$ cat src/rtl/lii_pkg.sv
// lii_pkg -- shared constants and types for the LII output arbiter.
//   LII_ID_W    : width of source/destination IDs on the phy link
//   GID_W       : width of a requester index (grant_id, last_grant)
//   arb_state_e : arbiter FSM state (IDLE, GRANT)
package lii_pkg;
  localparam int LII_ID_W = 8;
  localparam int GID_W    = 4;

  typedef enum logic {
    IDLE  = 1'b0,
    GRANT = 1'b1
  } arb_state_e;
endpackage

$ cat src/rtl/rr_arbiter.sv
// rr_arbiter -- combinational round-robin picker.
//   req    [N-1:0] : requests
//   last   [3:0]   : index of the previous grant holder (must be < N)
//   onehot [N-1:0] : selected requester, one-hot (all zero when no request)
//   index  [3:0]   : selected requester index (0 when no request)
// The search starts at (last+1) mod N and wraps, so the previous holder
// is considered last.
module rr_arbiter
  import lii_pkg::*;
#(
  parameter int N = 4
) (
  input  logic [N-1:0]     req,
  input  logic [GID_W-1:0] last,
  output logic [N-1:0]     onehot,
  output logic [GID_W-1:0] index
);
  localparam int IW = (N > 1) ? $clog2(N) : 1;

  logic [5:0] cand;
  logic       found;

  always_comb begin
    onehot = '0;
    index  = '0;
    found  = 1'b0;
    cand   = '0;
    for (int k = 1; k <= N; k++) begin
      cand = {2'b00, last} + 6'(k);
      if (cand >= 6'(N)) cand = cand - 6'(N);
      if (!found && req[cand[IW-1:0]]) begin
        found                  = 1'b1;
        onehot[cand[IW-1:0]]   = 1'b1;
        index                  = GID_W'(cand);
      end
    end
  end
endmodule

$ cat src/rtl/lii_out_arbiter.sv
// lii_out_arbiter -- round-robin merge of N requester streams onto one
// LII phy output, with bounded bursts and a one-entry output register.
//   aclk, arstn       : clock, async active-low reset
//   req_tdata/tvalid/tready/dst : N requester streams (slice i = requester i)
//   lii_out_p0_tdata/tvalid/tready : phy output stream
//   lii_out_p0_src    : constant SRC_ID
//   lii_out_p0_dst    : destination ID captured with each beat
//   grant_id          : current grant holder (meaningful in GRANT)
//   stat_beats        : per-requester 32-bit transferred-beat counters
// Build option: define LII_ARB_STATS_EN to build the stat_beats counters;
// otherwise stat_beats is tied to zero.
module lii_out_arbiter
  import lii_pkg::*;
#(
  parameter int            N      = 4,
  parameter int            PW     = 128,
  parameter int            BURST  = 16,
  parameter logic [7:0]    SRC_ID = 8'h00
) (
  input  logic                  aclk,
  input  logic                  arstn,
  input  logic [N*PW-1:0]       req_tdata,
  input  logic [N-1:0]          req_tvalid,
  output logic [N-1:0]          req_tready,
  input  logic [N*8-1:0]        req_dst,
  output logic [PW-1:0]         lii_out_p0_tdata,
  output logic                  lii_out_p0_tvalid,
  input  logic                  lii_out_p0_tready,
  output logic [LII_ID_W-1:0]   lii_out_p0_src,
  output logic [LII_ID_W-1:0]   lii_out_p0_dst,
  output logic [GID_W-1:0]      grant_id,
  output logic [N*32-1:0]       stat_beats
);
  arb_state_e          state_q, state_d;
  logic [GID_W-1:0]    gnt_q, last_q;
  logic [8:0]          beat_q;
  logic [N-1:0]        arb_oh, gnt_oh;
  logic [GID_W-1:0]    arb_idx;

  logic                out_vld_q;
  logic [PW-1:0]       out_data_q;
  logic [LII_ID_W-1:0] out_dst_q;

  logic                out_ready, cur_vld, xfer, last_beat;
  logic [PW-1:0]       cur_data;
  logic [LII_ID_W-1:0] cur_dst;

  rr_arbiter #(.N(N)) u_rr (
    .req    (req_tvalid),
    .last   (last_q),
    .onehot (arb_oh),
    .index  (arb_idx)
  );

  // Grant holder decode and its stream mux.
  always_comb begin
    gnt_oh   = '0;
    cur_vld  = 1'b0;
    cur_data = '0;
    cur_dst  = '0;
    for (int i = 0; i < N; i++) begin
      gnt_oh[i] = (gnt_q == GID_W'(i));
      if (gnt_oh[i]) begin
        cur_vld  = req_tvalid[i];
        cur_data = req_tdata[i*PW +: PW];
        cur_dst  = req_dst[i*8 +: 8];
      end
    end
  end

  // Output register accepts a new beat when empty or draining this cycle,
  // which gives full throughput without a skid buffer.
  assign out_ready  = !out_vld_q | lii_out_p0_tready;
  assign xfer       = (state_q == GRANT) & cur_vld & out_ready;
  assign last_beat  = (beat_q == 9'(BURST - 1));
  assign req_tready = ((state_q == GRANT) && out_ready) ? gnt_oh : '0;

  always_comb begin
    state_d = state_q;
    case (state_q)
      IDLE:    if (|arb_oh) state_d = GRANT;
      GRANT: begin
        if (!cur_vld)               state_d = IDLE;
        else if (xfer && last_beat) state_d = IDLE;
      end
      default: state_d = IDLE;
    endcase
  end

  always_ff @(posedge aclk or negedge arstn) begin
    if (!arstn) begin
      state_q <= IDLE;
      gnt_q   <= '0;
      last_q  <= GID_W'(N - 1);
      beat_q  <= '0;
    end else begin
      state_q <= state_d;
      if (state_q == IDLE && (|arb_oh)) gnt_q <= arb_idx;
      // Leaving GRANT closes the burst; the mandatory IDLE cycle re-arbitrates.
      if (state_q == GRANT && state_d == IDLE) begin
        last_q <= gnt_q;
        beat_q <= '0;
      end else if (xfer) begin
        beat_q <= beat_q + 9'd1;
      end
    end
  end

  always_ff @(posedge aclk or negedge arstn) begin
    if (!arstn) begin
      out_vld_q  <= 1'b0;
      out_data_q <= '0;
      out_dst_q  <= '0;
    end else if (out_ready) begin
      out_vld_q <= xfer;
      if (xfer) begin
        out_data_q <= cur_data;
        out_dst_q  <= cur_dst;
      end
    end
  end

  assign lii_out_p0_tvalid = out_vld_q;
  assign lii_out_p0_tdata  = out_data_q;
  assign lii_out_p0_dst    = out_dst_q;
  assign lii_out_p0_src    = SRC_ID;
  assign grant_id          = gnt_q;

`ifdef LII_ARB_STATS_EN
  for (genvar i = 0; i < N; i++) begin : g_stat
    logic [31:0] cnt_q;
    always_ff @(posedge aclk or negedge arstn) begin
      if (!arstn)                cnt_q <= '0;
      else if (xfer && gnt_oh[i]) cnt_q <= cnt_q + 32'd1;
    end
    assign stat_beats[i*32 +: 32] = cnt_q;
  end
`else
  assign stat_beats = '0;
`endif
endmodule

$ cat config.mk
export PLATFORM = ihp-sg13g2
export DESIGN_NAME = lii_out_arbiter
export DESIGN_NICKNAME = d
export VERILOG_FILES = /design/src/rtl/lii_pkg.sv /design/src/rtl/rr_arbiter.sv /design/src/rtl/lii_out_arbiter.sv
export SDC_FILE = /design/constraint.sdc
export NUM_CORES = 1
export LEC_CHECK = 0
export ABC_AREA = 1
export BUFFER_PORTS_ARGS = -buffer_cell sg13g2_buf_4
export CAP_MARGIN = 25
export CORE_AREA = 18 18 265 268
export DETAILED_ROUTE_END_ITERATION = 10
export DIE_AREA = 0 0 283 286
export GPL_TIMING_DRIVEN = 0
export PLACE_DENSITY = 0.67
export SYNTH_ARGS = -nofsm -noshare
export SYNTH_HDL_FRONTEND = slang
export SYNTH_HIERARCHICAL = 1
export SYNTH_SLANG_ARGS = --single-unit
$ cat constraint.sdc
create_clock -name aclk -period 1.69 [get_ports aclk]
set_input_delay 0.2535 -clock aclk [delete_from_list [all_inputs] [get_ports aclk]]
set_output_delay 0.2535 -clock aclk [all_outputs]
set_load 0.005 [all_outputs]
* Word level (Yosys, flattened, before mapping)
Index checks and enable logic that the tools add are counted.
Word-level totals: register bits 155, bits in latches 0, memory bits (writable) 0, bits in read-only memories 0, input port bits 551, output and inout bits 281, word-level logic and storage cells 109, memories 0
Operators by class: add/sub/neg operators 9, multiply operators 0, div/mod/pow operators 0, magnitude comparators 12, equal/unequal tests 4, shifts and indexed selects 0, mux-type cells 50, bitwise gates (word level) 8, reduce and logical (&&, ||, !) cells 19
Operators with widths (count):
- $mux W128 | 4
- $mux W4 | 13
- $mux W8 | 4
- $ge A5 B3 Y1 const B | 4
- $mux W1 | 18
- $mux W9 | 2
- $sub A4 B3 Y4 const B | 4
- $lt A2 B3 Y1 const B | 4
- $or A4 B4 Y4 | 3
- $logic_and A1 B1 Y1 | 11
- $add A4 B2 Y5 const B | 2
- $add A9 B1 Y9 const B | 1
- $eq A9 B4 Y1 const B | 1
- $bmux W1 S2 | 4
- $demux W1 S2 | 4
- $eq A4 B2 Y1 const B | 2
- $ge A2 B1 Y1 const B | 4
- $add A4 B1 Y5 const B | 1
- $add A4 B3 Y5 const B | 1
- $eq A4 B1 Y1 const B | 1
- $logic_not A1 Y1 | 4
- $logic_not A4 Y1 | 1
- $reduce_or A4 Y1 | 1
- $and A1 B1 Y1 | 2
- 5 further kinds | 6

* Depth between registers and ports, before layout
Gate-level depths: netlist of run 1.
depth after elaboration 21, depth in mapped cells 16, mapped depth without buffers 14

* Hierarchy
The synthesis of run 1 kept the hierarchy.
Modules (own cells, without submodules):
- lii_out_arbiter | instances 1, cells an instance 1172, area an instance 17946.8 um^2, sequential area each 7593.3 um^2
- rr_arbiter | instances 1, cells an instance 86, area an instance 767.5 um^2, sequential area each 0.0 um^2

* Worst setup path before layout of run 1
Ideal clock, no wire load.
path type flip-flop to flip-flop, start point reg last_q[0], end point reg gnt_q[0] (netlist: grant_id[0]), library setup time 0.124 ns, arrival 1.323 ns, required time 1.566 ns, setup slack 0.244 ns, stages on the path, launching flop included 16, buffers on the path 2, clock period less this slack 1.446 ns, path through dfrbpq_1 > inv_1 > buf_16 > nor2_2 > nand2_2 > nand2_2 > nor2_2 > nand2_1 > inv_1 > nand2_1 > nand4_1 > nor4_1 > nand2b_1 > buf_1 > nor2_1 > a21oi_1
On the way: word-level cells in the longest chain between the ends 17, elaborated cells on any way between the ends 66, classes of those cells 8 x add/sub; 12 x order compare; 31 x mux; 3 x bitwise; 12 x reduce/logical
Ends and longest elaborated chain:
- from (decl) | RTL line lii_out_arbiter.sv:35 | logic [GID_W-1:0] gnt_q, last_q;
- from (signal assigned) | RTL line lii_out_arbiter.sv:94 | last_q <= GID_W'(N - 1);
- from (signal assigned) | RTL line lii_out_arbiter.sv:101 | last_q <= gnt_q;
- parallel branches: the longest is 14 deep, another holds $add A4 B1 Y5
- $mux W4 * | RTL line rr_arbiter.sv:31 | if (!found && req[cand[IW-1:0]]) begin
- via arb_oh[0] | RTL line lii_out_arbiter.sv:37 | logic [N-1:0] arb_oh, gnt_oh;
- $reduce_or A4 Y1 * | RTL line lii_out_arbiter.sv:98 | if (state_q == IDLE && (|arb_oh)) gnt_q <= arb_idx;
- $logic_and A1 B1 Y1 * | RTL line lii_out_arbiter.sv:98
- to (signal assigned) | RTL line lii_out_arbiter.sv:98
- to (decl) | RTL line lii_out_arbiter.sv:35
Mark *: on every way through the listed nets, which the timed path passes. The select of a mux whose other input is x is not followed. A chain may end at the register's enable or synchronous reset.

* Worst setup path after layout of run 1
start point reg last_q[0], end point reg gnt_q[3] (netlist: grant_id[3])
The elaborated chain is that of the path after synthesis.

==> metrics.txt, run 1 <==
# TYPE chip_impl_metric gauge
chip_impl_metric{name="final_layout_size_suffix_gt1_frac",unit=""} 0.4462
chip_impl_metric{name="cts-buffers-inserted",unit=""} 49
chip_impl_metric{name="initial_utilization",unit=""} 0.3089
chip_impl_info{name="cp-start-kind",value="flop"} 1
chip_impl_metric{name="cts.path.max_buffers",unit=""} 3
chip_impl_metric{name="synth_mux_area_frac",unit=""} 0
chip_impl_metric{name="clkSlewWorstSetupHoldPaths",unit="ns"} 0.03
chip_impl_info{name="synth_flop_cell",value="dfrbpq_1"} 1
chip_impl_metric{name="p_total",unit="uW"} 21800
chip_impl_metric{name="post-route-worst-setup-slack",unit="ns"} 0.003056
chip_impl_metric{name="rows",unit=""} 65
chip_impl_metric{name="final_wtd_congestion",unit=""} 0.7154
chip_impl_info{name="run_status",value="finished with violations"} 1
chip_impl_metric{name="vdd_drop_max",unit="mV"} 14.81
chip_impl_info{name="worst_r2r_startpoint",value="last_q[0]"} 1
chip_impl_metric{name="max_slew_margin",unit=""} 0.8822
chip_impl_metric{name="metal3WireLength",unit="um"} 44390
chip_impl_metric{name="metal4_wire_len",unit="um"} 3804
chip_impl_metric{name="detail_route.iter0.violations",unit=""} 936
chip_impl_metric{name="internal_power",unit="uW"} 15150
chip_impl_metric{name="worst-endpoint-arrival",unit="ns"} 1.93
chip_impl_metric{name="cp.required",unit="ns"} 1.93
chip_impl_metric{name="height_of_the_die",unit="um"} 286
chip_impl_metric{name="n_antenna_cell",unit=""} 0
chip_impl_metric{name="number_of_antenna_violations_at_the_first_check_in_global_routing",unit=""} 0
chip_impl_metric{name="finClkSkew",unit="ns"} 0.01016
chip_impl_metric{name="final_standard_cell_utilization_of_the_core",unit=""} 0.5434
chip_impl_metric{name="yosys_register_bits",unit=""} 155
chip_impl_metric{name="instances_no_fill",unit=""} 2288
chip_impl_metric{name="synthSimpleGateAreaFrac",unit=""} 0.1742
chip_impl_metric{name="dieWidth",unit="um"} 283
chip_impl_metric{name="sink_count",unit=""} 155
chip_impl_metric{name="p_leak",unit="uW"} 2.073
chip_impl_metric{name="wl_per_cell",unit="um"} 40.11
chip_impl_info{name="yosys-top-cells-count",value="273 x a22oi_1, 165 x nor2_1, 155 x dfrbpq_1"} 1
chip_impl_metric{name="share_seq_of_total_power",unit=""} 0.374
chip_impl_metric{name="post-synth-top-area-fraction",unit=""} 0.4057
chip_impl_metric{name="postRouteAntennaNets",unit=""} 0
chip_impl_metric{name="syn2layout_area_growth",unit="%"} 75.93
chip_impl_metric{name="tap-cell-count",unit=""} 0
chip_impl_metric{name="detail_route.vias_per_cell",unit=""} 5.809
chip_impl_metric{name="maxClockFrequency",unit="GHz"} 0.5928
chip_impl_info{name="synth_comb_area_leader",value="compound AO/OA/AOI/OAI gates"} 1
chip_impl_metric{name="netlist-cell-type-count",unit=""} 29
chip_impl_metric{name="worst_pin_slew",unit="ns"} 0.2955
chip_impl_metric{name="first_global_vias",unit=""} 13750
chip_impl_info{name="synth_top_cell_by_area",value="dfrbpq_1"} 1
chip_impl_metric{name="drtPass1Iterations",unit=""} 5
chip_impl_metric{name="synth_sequential_area_ratio",unit=""} 0.4057
chip_impl_info{name="violations",value="fanout limit"} 1
chip_impl_info{name="hold_start",value="lii_out_p0_tready"} 1
chip_impl_metric{name="vias",unit=""} 13290
chip_impl_metric{name="switching_power",unit="uW"} 6656
chip_impl_metric{name="hpwl",unit="um"} 79550
chip_impl_metric{name="hold_viol",unit=""} 0
chip_impl_metric{name="yosys.area_share.xor_xnor",unit=""} 0.0007756
chip_impl_metric{name="syn_area",unit="sq mm"} 0.01872
chip_impl_metric{name="path_max_fanout",unit=""} 8
chip_impl_info{name="worst_setup_startpoint",value="last_q[0]"} 1
chip_impl_metric{name="setup_tns",unit="ns"} 0
chip_impl_metric{name="setup-violations-final",unit=""} 0
chip_impl_metric{name="post_synth.cell_area_avg",unit="sq um"} 14.88
chip_impl_metric{name="maxCapViolCount",unit=""} 0
chip_impl_metric{name="design.final.nets",unit=""} 2836
chip_impl_metric{name="p_per_area",unit="mW/mm^2"} 661.9
chip_impl_metric{name="fin_crit",unit="ns"} 1.687
chip_impl_info{name="timing.critical_path.to_type",value="flop"} 1
chip_impl_metric{name="clock_latency",unit="ns"} 0.38
chip_impl_metric{name="routed_wl",unit="um"} 91780
chip_impl_metric{name="dp_worst_setup_slack",unit="ns"} -1.089
chip_impl_metric{name="boundaryPins",unit=""} 832
chip_impl_info{name="root_buffer",value="buf_8"} 1
chip_impl_metric{name="place.port_buffers",unit=""} 695
chip_impl_metric{name="timing_max_transition_violations_final",unit=""} 0
chip_impl_metric{name="wl_metal2",unit="um"} 43480
chip_impl_metric{name="grt_max_degree",unit=""} 17
chip_impl_info{name="hold_path.class",value="input pin to flop"} 1
chip_impl_metric{name="clockPowerShare",unit=""} 0.194
chip_impl_metric{name="fanout_violations",unit=""} 1
chip_impl_metric{name="postSynthCellCount",unit=""} 1258
chip_impl_metric{name="numPlacedInstances",unit=""} 2213
chip_impl_metric{name="coreArea",unit="sq mm"} 0.06062
chip_impl_info{name="largest_cells_by_area_after_synthesis",value="dfrbpq_1 41%, a22oi_1 16%, a21oi_2 7.8%, and2_1 6.6%, nor2_1 6.4%"} 1
chip_impl_info{name="cts_tree",value="done"} 1
chip_impl_metric{name="synth_compound_gate_area_share",unit=""} 0.2671
chip_impl_info{name="setup_repair_after_global_routing_missed_its_margin",value="true"} 1
chip_impl_metric{name="comb_power_share",unit=""} 0.432
chip_impl_metric{name="cts.htree.levels",unit=""} 5
chip_impl_metric{name="drc",unit=""} 0
chip_impl_metric{name="swShare",unit=""} 0.3053
chip_impl_info{name="dominant_cell_by_count_in_the_synthesized_netlist",value="a22oi_1"} 1
chip_impl_metric{name="globalRoute.totalOverflow",unit=""} 0
chip_impl_metric{name="die_area",unit="sq mm"} 0.08094
chip_impl_metric{name="grt_use_total",unit=""} 0.1427
chip_impl_info{name="criticalPathCategory",value="flop to flop"} 1
chip_impl_metric{name="ys_warn_count",unit=""} 4
chip_impl_metric{name="grt_pass1_wl",unit="um"} 124100
chip_impl_metric{name="min_period_over_period",unit=""} 0.9982
[layout by cell type, fill, tap and decap left out, drive strengths merged]
cell type and instances:
nand2 45, nor2 170, nor4 1, o21ai 10, nand2b 5, nor2b 9
or2 1, a21oi 154, dfrbpq 155, nor3 6, buf 1121, and2 136
nand3 18, inv 43, nand4 4, tielo 136, a22oi 273, xor2 1
[per-stage QoR]
step,hold WS (ns),cell area [sq um]
6_report,0.1343,32940
5_1_grt,0.1129,32940
4_1_cts,0.1208,32670
3_5_place_dp,0.2787,30700
3_3_place_gp,0.2751,29790
2_1_floorplan,0.2616,19700
[power by group through the flow]
stage	registers (uW)	logic [uW]	clock network [uW]
detailed placement	8160	8910	0
global route	8280	10100	4410
finish	8160	9420	4230
floorplan	8020	4120	0
global placement	8110	8470	0
CTS	8140	9160	4240
[what timing repair did]
action,in CTS,in global routing
gates resized for setup,85,53
pin swaps,11,14
setup endpoints to repair,144,123
endpoints found under the hold margin,0,0
setup buffers,16,8
hold buffers,0,0
[layout make-up]
class | instances | area [sq um]
fillers | 3341 | 27680
tie cells | 136 | 987.0
repair buffers | 844 | 11690
flip-flops and latches | 155 | 7604
clock inverters | 5 | 27.22
clock buffers | 49 | 1504
inverters | 38 | 237.7
plain buffers | 228 | 2567
multi-input cells | 833 | 8328
[cells by family (layout without fill, tap and decap cells)]
family | Yosys count | in the layout
XOR/XNOR | 1 | 1
other | 1 | 136
flip-flops | 155 | 155
AND/OR/NAND/NOR | 395 | 395
AO/OA/AOI/OAI | 437 | 437
buffers and inverters | 269 | 1164
[path summary, 6_finish.rpt]
check / slack, ns / endpoint / cells after the start
setup / recovery: 0.003 / grant_id[3] / 15
hold / removal: 0.13 / lii_out_p0_tvalid / 4
setup reg to reg: 0.003 / grant_id[3] / 15
hold reg to reg: 0.29 / beat_q[3] / 2
max in group asynchronous: 0.56 / lii_out_p0_tdata[32] / 6
min in group asynchronous: 0.46 / lii_out_p0_tdata[80] / 3
[state kept, by name, summed over array words and instances, names as in the netlist]
name,count
beat_q,9
lii_out_p0_tdata,128
grant_id,4
lii_out_p0_dst,8
lii_out_p0_tvalid,1
last_q,4
state_q,1
[critical path: stages, from the launching register on]
cell	delay, ns
dfrbpq_2	0.19
inv_4	0.04
buf_16	0.08
nor2_1	0.13
nor2_1	0.08
nand2_1	0.05
nand2_1	0.08
nand2_2	0.07
inv_2	0.05
nand2_1	0.06
nand4_1	0.16
nor4_2	0.22
nand2b_2	0.16
buf_8	0.09
nor2_2	0.03
a21oi_1	0.07
[per-layer routing]
layer | up-vias | GRT usage | share of wire
Metal4 | 16 | 0.003550 | 0.041
Metal2 | 6387 | 0.3261 | 0.47
Metal5 | - | 0.0003806 | 0.0011
Metal3 | 508 | 0.2487 | 0.48
Metal1 | 6379 | - | -
No activity file was read; power rests on OpenSTA's default activity.
==> run 2: changes to the inputs <==
- ABC_AREA: 1 -> not set
- CORE_AREA: 18 18 265 268 -> 18 18 269 272
- DIE_AREA: 0 0 283 286 -> 0 0 287 290
- PLACE_DENSITY: 0.67 -> 0.65
==> metrics.txt, run 2 <==
# TYPE chip_impl_metric gauge
chip_impl_metric{name="fanout_violations",unit=""} 1
chip_impl_metric{name="p_leak",unit="uW"} 2.195
chip_impl_info{name="synth_top_cell_by_area",value="dfrbpq_1"} 1
chip_impl_metric{name="clock_latency",unit="ns"} 0.38
chip_impl_info{name="timing.critical_path.to_type",value="output pin"} 1
chip_impl_metric{name="min_period_over_period",unit=""} 0.9670
chip_impl_info{name="dominant_cell_by_count_in_the_synthesized_netlist",value="a22oi_1"} 1
chip_impl_metric{name="hpwl",unit="um"} 78870
chip_impl_metric{name="dp_worst_setup_slack",unit="ns"} -1.035
chip_impl_metric{name="synth_sequential_area_ratio",unit=""} 0.4155
chip_impl_metric{name="cp.required",unit="ns"} 1.44
chip_impl_metric{name="grt_max_degree",unit=""} 17
chip_impl_metric{name="routed_wl",unit="um"} 91480
chip_impl_metric{name="globalRoute.totalOverflow",unit=""} 0
chip_impl_metric{name="detail_route.iter0.violations",unit=""} 798
chip_impl_metric{name="final_standard_cell_utilization_of_the_core",unit=""} 0.5260
chip_impl_metric{name="post-route-worst-setup-slack",unit="ns"} 0.05584
chip_impl_metric{name="rows",unit=""} 66
chip_impl_metric{name="p_total",unit="uW"} 25250
chip_impl_info{name="crit_path_top_delay_cell",value="dfrbpq_2"} 1
chip_impl_metric{name="worst-endpoint-arrival",unit="ns"} 1.38
chip_impl_metric{name="first_global_vias",unit=""} 13370
chip_impl_metric{name="worst_pin_slew",unit="ns"} 0.3134
chip_impl_metric{name="max_slew_margin",unit=""} 0.8750
chip_impl_metric{name="post-synth-top-area-fraction",unit=""} 0.4155
chip_impl_metric{name="cp_slowest_stage_delay",unit="ns"} 0.19
chip_impl_metric{name="hold-worst-slack",unit="ns"} 0.1741
chip_impl_metric{name="coreArea",unit="sq mm"} 0.06251
chip_impl_info{name="hold_path.class",value="input pin to flop"} 1
chip_impl_metric{name="initial_utilization",unit=""} 0.2925
chip_impl_metric{name="ys_warn_count",unit=""} 4
chip_impl_metric{name="grt_pass1_wl",unit="um"} 123600
chip_impl_info{name="largest_cells_by_area_after_synthesis",value="dfrbpq_1 42%, a22oi_1 16%, a21o_1 9.6%, a21oi_2 6.2%, buf_1 5.9%"} 1
chip_impl_metric{name="maxCapViolCount",unit=""} 0
chip_impl_metric{name="number_of_antenna_violations_at_the_first_check_in_global_routing",unit=""} 0
chip_impl_metric{name="syn_area",unit="sq mm"} 0.01828
chip_impl_info{name="cp-start-kind",value="flop"} 1
chip_impl_metric{name="n_antenna_cell",unit=""} 0
chip_impl_metric{name="fin_crit",unit="ns"} 1.634
chip_impl_metric{name="final_layout_size_suffix_gt1_frac",unit=""} 0.4834
chip_impl_metric{name="hold_viol",unit=""} 0
chip_impl_metric{name="height_of_the_die",unit="um"} 290
chip_impl_metric{name="syn2layout_area_growth",unit="%"} 79.84
chip_impl_info{name="yosys-top-cells-count",value="275 x a22oi_1, 155 x dfrbpq_1, 149 x buf_1"} 1
chip_impl_metric{name="path_max_fanout",unit=""} 8
chip_impl_metric{name="cts-buffers-inserted",unit=""} 49
chip_impl_metric{name="yosys_register_bits",unit=""} 155
chip_impl_info{name="cells_along_the_critical_path",value="or2_1, buf_2, nor3_2, buf_8, buf_16, buf_16, nor2b_2, buf_8"} 1
chip_impl_metric{name="clkSlewWorstSetupHoldPaths",unit="ns"} 0.03
chip_impl_metric{name="postRouteAntennaNets",unit=""} 0
chip_impl_metric{name="tap-cell-count",unit=""} 0
chip_impl_metric{name="design.final.nets",unit=""} 2681
chip_impl_metric{name="cts.path.max_buffers",unit=""} 3
chip_impl_info{name="run_status",value="finished with violations"} 1
chip_impl_metric{name="setup-violations-final",unit=""} 0
chip_impl_metric{name="die_area",unit="sq mm"} 0.08323
chip_impl_info{name="violations",value="fanout limit"} 1
chip_impl_metric{name="maxClockFrequency",unit="GHz"} 0.6119
chip_impl_metric{name="vias",unit=""} 12650
chip_impl_metric{name="detail_route.vias_per_cell",unit=""} 5.931
chip_impl_metric{name="dieWidth",unit="um"} 287
chip_impl_metric{name="drtPass1Iterations",unit=""} 4
chip_impl_metric{name="cts_hold_repair.buffers",unit=""} 0
chip_impl_metric{name="sink_count",unit=""} 155
chip_impl_info{name="cts_tree",value="done"} 1
chip_impl_metric{name="boundaryPins",unit=""} 832
chip_impl_info{name="mostFrequentLayoutCell",value="buf_4"} 1
chip_impl_metric{name="place.port_buffers",unit=""} 695
chip_impl_metric{name="final_wtd_congestion",unit=""} 0.6562
chip_impl_info{name="root_buffer",value="buf_8"} 1
chip_impl_metric{name="drc",unit=""} 0
chip_impl_metric{name="cts.htree.levels",unit=""} 5
chip_impl_metric{name="grt_use_total",unit=""} 0.1385
chip_impl_metric{name="netlist-cell-type-count",unit=""} 39
chip_impl_metric{name="setup_tns",unit="ns"} 0
chip_impl_metric{name="postSynthCellCount",unit=""} 1098
chip_impl_metric{name="timing_max_transition_violations_final",unit=""} 0
chip_impl_metric{name="finClkSkew",unit="ns"} 0.01091
chip_impl_info{name="layout_common_cells",value="730 x buf_4, 275 x a22oi_1, 223 x buf_1"} 1
chip_impl_info{name="synth_flop_cell",value="dfrbpq_1"} 1
chip_impl_metric{name="p_per_area",unit="mW/mm^2"} 768.0
chip_impl_info{name="criticalPathCategory",value="flop to output pin"} 1
chip_impl_metric{name="post_synth.cell_area_avg",unit="sq um"} 16.65
chip_impl_metric{name="wl_per_cell",unit="um"} 42.89
chip_impl_metric{name="largest_register_ffs",unit=""} 128
chip_impl_info{name="setup_repair_after_global_routing_missed_its_margin",value="true"} 1
chip_impl_metric{name="vdd_drop_max",unit="mV"} 12.35
-- run 2: cell types whose count changed in the layout (fill, tap and decap cells not counted), moves of 9 or more --
cell / change
buf_8: +13
a21oi_1: +18
nand2_1: -26
nand3_1: -16
buf_2: +17
and2_1: -131
a21o_1: +138
nor2_1: -148
inv_1: -18
o21ai_1: +9
buf_1: -14
a21oi_2: -15
-- run 2: logic make-up (layout without fill, tap and decap cells) --
kind of cell    count (synthesis)  after routing  synth area share
other cells                     1            136         0.0003972
xor+xnor                        4              4          0.003177
compound gates                593            593            0.3730
flops                         155            155            0.4155
buf+inv                       261           1161            0.1570
mux                            10             10           0.01142
simple gates                   74             74           0.03952
-- run 2: layout make-up --
| cell class | count | area, sq um |
|---|---|---|
| multi-input combinational | 681 | 7889 |
| clock inverter | 5 | 27.22 |
| clock buffer | 49 | 1504 |
| inverter | 16 | 92.53 |
| fill | 3474 | 29630 |
| timing repair buffer | 848 | 11880 |
| buffer | 243 | 2896 |
| sequential | 155 | 7601 |
| tie | 136 | 987.0 |
-- run 2: final timing paths --
path,from,to,slack (ns),cells after the start
worst min-delay path,req_tdata[187],lii_out_p0_tdata[59],0.17,4
max in group asynchronous,arstn,lii_out_p0_tdata[54],0.62,5
worst max register to register,grant_id[3],lii_out_p0_tdata[70],0.06,13
worst max-delay path,grant_id[2],req_tready[1],0.06,8
min in group asynchronous,arstn,lii_out_p0_tdata[107],0.30,2
worst min register to register,lii_out_p0_tdata[108],lii_out_p0_tdata[108],0.31,1
-- run 2: routing by layer --
metal | wire [um] | track usage
Metal2 | 46300 | 0.3322
Metal3 | 41440 | 0.2253
Metal4 | 3670 | 0.006049
Metal5 | 72 | 0.0002085
-- run 2: timing repair --
| action | 4_1_cts | 5_1_grt |
|---|---|---|
| resized for setup | 128 | 55 |
| pin swaps | 7 | 11 |
| endpoints found under the setup margin | 147 | 136 |
| setup buffers | 16 | 12 |
-- run 2: report_power, final --
group	internal, uW	switching, uW
registers	7180	530
logic	6780	6600
clock network	2820	1350
total	16800	8480
-- run 2: stage by stage --
step | instance area (sq um) | instances
CTS | 32510 | 2124
floorplan | 19260 | 1233
global placement | 29350 | 1928
detailed placement | 30270 | 2055
global route | 32880 | 2133
finish | 32880 | 2133
-- run 2: critical path: cells and delay by family (launching register included) --
family,cells,cell delay (ns)
buf+inv,5,0.44
flops,1,0.19
simple gates,3,0.38
==> run 3: changes to the inputs <==
- CELL_PAD_IN_SITES_DETAIL_PLACEMENT: not set -> 1
- CELL_PAD_IN_SITES_GLOBAL_PLACEMENT: not set -> 1
- CORE_AREA: 18 18 269 272 -> 18 18 266 269
- DIE_AREA: 0 0 287 290 -> 0 0 284 287
- PLACE_DENSITY: 0.65 -> 0.85
==> metrics.txt, run 3 (same netlist as run 2, synthesis figures left out) <==
# TYPE chip_impl_metric gauge
chip_impl_info{name="run_status",value="finished with violations"} 1
chip_impl_info{name="violations",value="fanout limit"} 1
chip_impl_metric{name="critical_path.n_buffers_inverters",unit=""} 5
chip_impl_metric{name="place.port_buffers",unit=""} 695
chip_impl_metric{name="wl_per_cell",unit="um"} 47.81
chip_impl_metric{name="layout.filler_cells",unit=""} 4162
chip_impl_metric{name="drc",unit=""} 0
chip_impl_metric{name="dieWidth",unit="um"} 284
chip_impl_metric{name="fanout_violations",unit=""} 1
chip_impl_info{name="worst_r2r_startpoint",value="grant_id[2]"} 1
chip_impl_info{name="crit_path_top_delay_cell",value="dfrbpq_2"} 1
chip_impl_metric{name="p_total",unit="uW"} 25740
chip_impl_metric{name="vdd_drop_max",unit="mV"} 12.70
chip_impl_metric{name="hold_viol",unit=""} 0
chip_impl_metric{name="cts.htree.levels",unit=""} 5
chip_impl_info{name="cells_along_the_critical_path",value="nor3_2, and2_2, buf_8, buf_16, buf_16, buf_16, nor2b_2, buf_8"} 1
chip_impl_info{name="critical_path.endpoint",value="req_tready[0]"} 1
chip_impl_metric{name="number_of_antenna_violations_at_the_first_check_in_global_routing",unit=""} 0
chip_impl_metric{name="detail_route.vias_per_cell",unit=""} 6.196
chip_impl_info{name="r2r-end",value="lii_out_p0_tdata[15]"} 1
chip_impl_info{name="timing.critical_path.to_type",value="output pin"} 1
chip_impl_metric{name="maxCapViolCount",unit=""} 0
chip_impl_metric{name="die_area",unit="sq mm"} 0.08151
chip_impl_metric{name="routed_wl",unit="um"} 101800
chip_impl_metric{name="p_per_area",unit="mW/mm^2"} 784.1
chip_impl_info{name="hold_path.class",value="input pin to flop"} 1
chip_impl_metric{name="hpwl",unit="um"} 86920
chip_impl_metric{name="cts-buffers-inserted",unit=""} 49
chip_impl_metric{name="max_slew_margin",unit=""} 0.8846
chip_impl_metric{name="final_wtd_congestion",unit=""} 0.6703
chip_impl_info{name="mostFrequentLayoutCell",value="buf_4"} 1
chip_impl_metric{name="largest_register_ffs",unit=""} 128
chip_impl_metric{name="rows",unit=""} 66
chip_impl_metric{name="grt_max_degree",unit=""} 17
chip_impl_metric{name="worst_pin_slew",unit="ns"} 0.2893
chip_impl_info{name="layout_common_cells",value="727 x buf_4, 275 x a22oi_1, 226 x buf_1"} 1
chip_impl_metric{name="detail_route.iter0.violations",unit=""} 1010
chip_impl_metric{name="setup_tns",unit="ns"} 0
chip_impl_metric{name="final_layout_size_suffix_gt1_frac",unit=""} 0.4786
chip_impl_metric{name="tap-cell-count",unit=""} 0
chip_impl_metric{name="cp.depth",unit=""} 8
chip_impl_metric{name="clock_latency",unit="ns"} 0.38
chip_impl_metric{name="layout.cell_area.non_filler",unit="sq mm"} 0.03283
chip_impl_metric{name="design.final.nets",unit=""} 2677
chip_impl_metric{name="grt_pass1_wl",unit="um"} 135500
chip_impl_metric{name="globalRoute.totalOverflow",unit=""} 0
chip_impl_metric{name="min_period_over_period",unit=""} 0.9561
chip_impl_metric{name="path_max_fanout",unit=""} 4
chip_impl_metric{name="syn2layout_area_growth",unit="%"} 79.57
chip_impl_info{name="crit_path_frequent_cell",value="buf_16"} 1
chip_impl_metric{name="worst-endpoint-arrival",unit="ns"} 1.36
chip_impl_metric{name="timing.reg2reg.worst_path_depth",unit=""} 13
chip_impl_metric{name="maxClockFrequency",unit="GHz"} 0.6189
chip_impl_metric{name="n_antenna_cell",unit=""} 0
chip_impl_metric{name="worst-r2r-setup-slack",unit="ns"} 0.08
chip_impl_metric{name="fin_crit",unit="ns"} 1.616
chip_impl_info{name="criticalPathCategory",value="flop to output pin"} 1
chip_impl_info{name="root_buffer",value="buf_8"} 1
chip_impl_metric{name="finClkSkew",unit="ns"} 0.009947
chip_impl_metric{name="cp_slowest_stage_delay",unit="ns"} 0.20
chip_impl_metric{name="postPlaceCellArea",unit="sq mm"} 0.03027
chip_impl_metric{name="grt_use_total",unit=""} 0.1575
chip_impl_metric{name="postRouteAntennaNets",unit=""} 0
chip_impl_metric{name="sink_count",unit=""} 155
chip_impl_metric{name="coreArea",unit="sq mm"} 0.06179
chip_impl_metric{name="cp.required",unit="ns"} 1.44
chip_impl_metric{name="height_of_the_die",unit="um"} 287
chip_impl_metric{name="p_leak",unit="uW"} 1.936
chip_impl_metric{name="vias",unit=""} 13190
chip_impl_metric{name="boundaryPins",unit=""} 832
chip_impl_metric{name="timing_max_transition_violations_final",unit=""} 0
chip_impl_metric{name="drtPass1Iterations",unit=""} 5
chip_impl_info{name="timing.critical_path.max_delay_family",value="simple AND/OR/NAND/NOR gates"} 1
chip_impl_metric{name="clkSlewWorstSetupHoldPaths",unit="ns"} 0.03
chip_impl_info{name="setup_repair_after_global_routing_missed_its_margin",value="true"} 1
chip_impl_info{name="cts_tree",value="done"} 1
chip_impl_info{name="cp-start-kind",value="flop"} 1
chip_impl_metric{name="initial_utilization",unit=""} 0.2959
chip_impl_metric{name="cts.path.max_buffers",unit=""} 3
chip_impl_metric{name="setup-violations-final",unit=""} 0
chip_impl_info{name="worst_setup_startpoint",value="grant_id[2]"} 1
chip_impl_metric{name="first_global_vias",unit=""} 13780
-- run 3: routing by layer --
layer   GRT usage  wire length [um]  up-vias
Metal5          0                47        -
Metal4   0.007223              4396        9
Metal3     0.2506             45790      477
Metal2     0.3882             51560     6630
Metal1          -                 -     6075
-- run 3: final cells by class --
type / count / area (sq um) / share of cell area
Clock buffer: 49 / 1504 / 0.04581
Inverter: 16 / 94.35 / 0.002874
Clock inverter: 5 / 27.22 / 0.0008290
Timing Repair Buffer: 845 / 11890 / 0.3621
Buffer: 242 / 2861 / 0.08715
Tie cell: 136 / 987.0 / 0.03006
Sequential cell: 155 / 7601 / 0.2315
Multi-Input combinational cell: 681 / 7867 / 0.2396
-- run 3: report_power, final --
| group | switching [uW] | internal (uW) |
|---|---|---|
| combinational | 7000 | 6770 |
| sequential | 574 | 7180 |
| clock | 1400 | 2820 |
| total | 8980 | 16800 |
-- run 3: what timing repair did --
| action | CTS | global route |
|---|---|---|
| gates resized for setup | 117 | 51 |
| hold buffers | 0 | 0 |
| endpoints found under the setup margin | 149 | 136 |
| pin swaps | 7 | 12 |
| setup buffers | 15 | 11 |
-- run 3: worst min path at each step --
stage	startpoint	to	slack (ns)	cells past startpoint
after floorplan	beat_q[3]	beat_q[3]	0.29	2
after global placement	lii_out_p0_tdata[82]	lii_out_p0_tdata[82]	0.30	1
after detailed placement	lii_out_p0_tdata[73]	lii_out_p0_tdata[73]	0.30	1
after CTS	req_tdata[504]	lii_out_p0_tdata[120]	0.13	4
after global routing	req_tdata[484]	lii_out_p0_tdata[100]	0.13	4
final	req_tdata[484]	lii_out_p0_tdata[100]	0.17	4
-- run 3: stage by stage --
| stage | cells | hold slack (ns) | utilization | setup WS [ns] |
|---|---|---|---|---|
| 4_1_cts | 2122 | 0.1301 | 0.5254 | 0.0004172 |
| 3_3_place_gp | 1928 | 0.3001 | 0.4750 | 0.05052 |
| 3_5_place_dp | 2055 | 0.3043 | 0.4899 | -1.053 |
| 6_report | 2129 | 0.1661 | 0.5313 | 0.07427 |
| 5_1_grt | 2129 | 0.1307 | 0.5313 | -0.01880 |
| 2_1_floorplan | 1233 | 0.2933 | - | 0.4655 |
-- run 3: tightest hold or removal path, delay by kind of cell --
| kind | cells | cell delay (ns) |
|---|---|---|
| AO/OA/AOI/OAI | 3 | 0.20 |
| buffers and inverters | 1 | 0.06 |
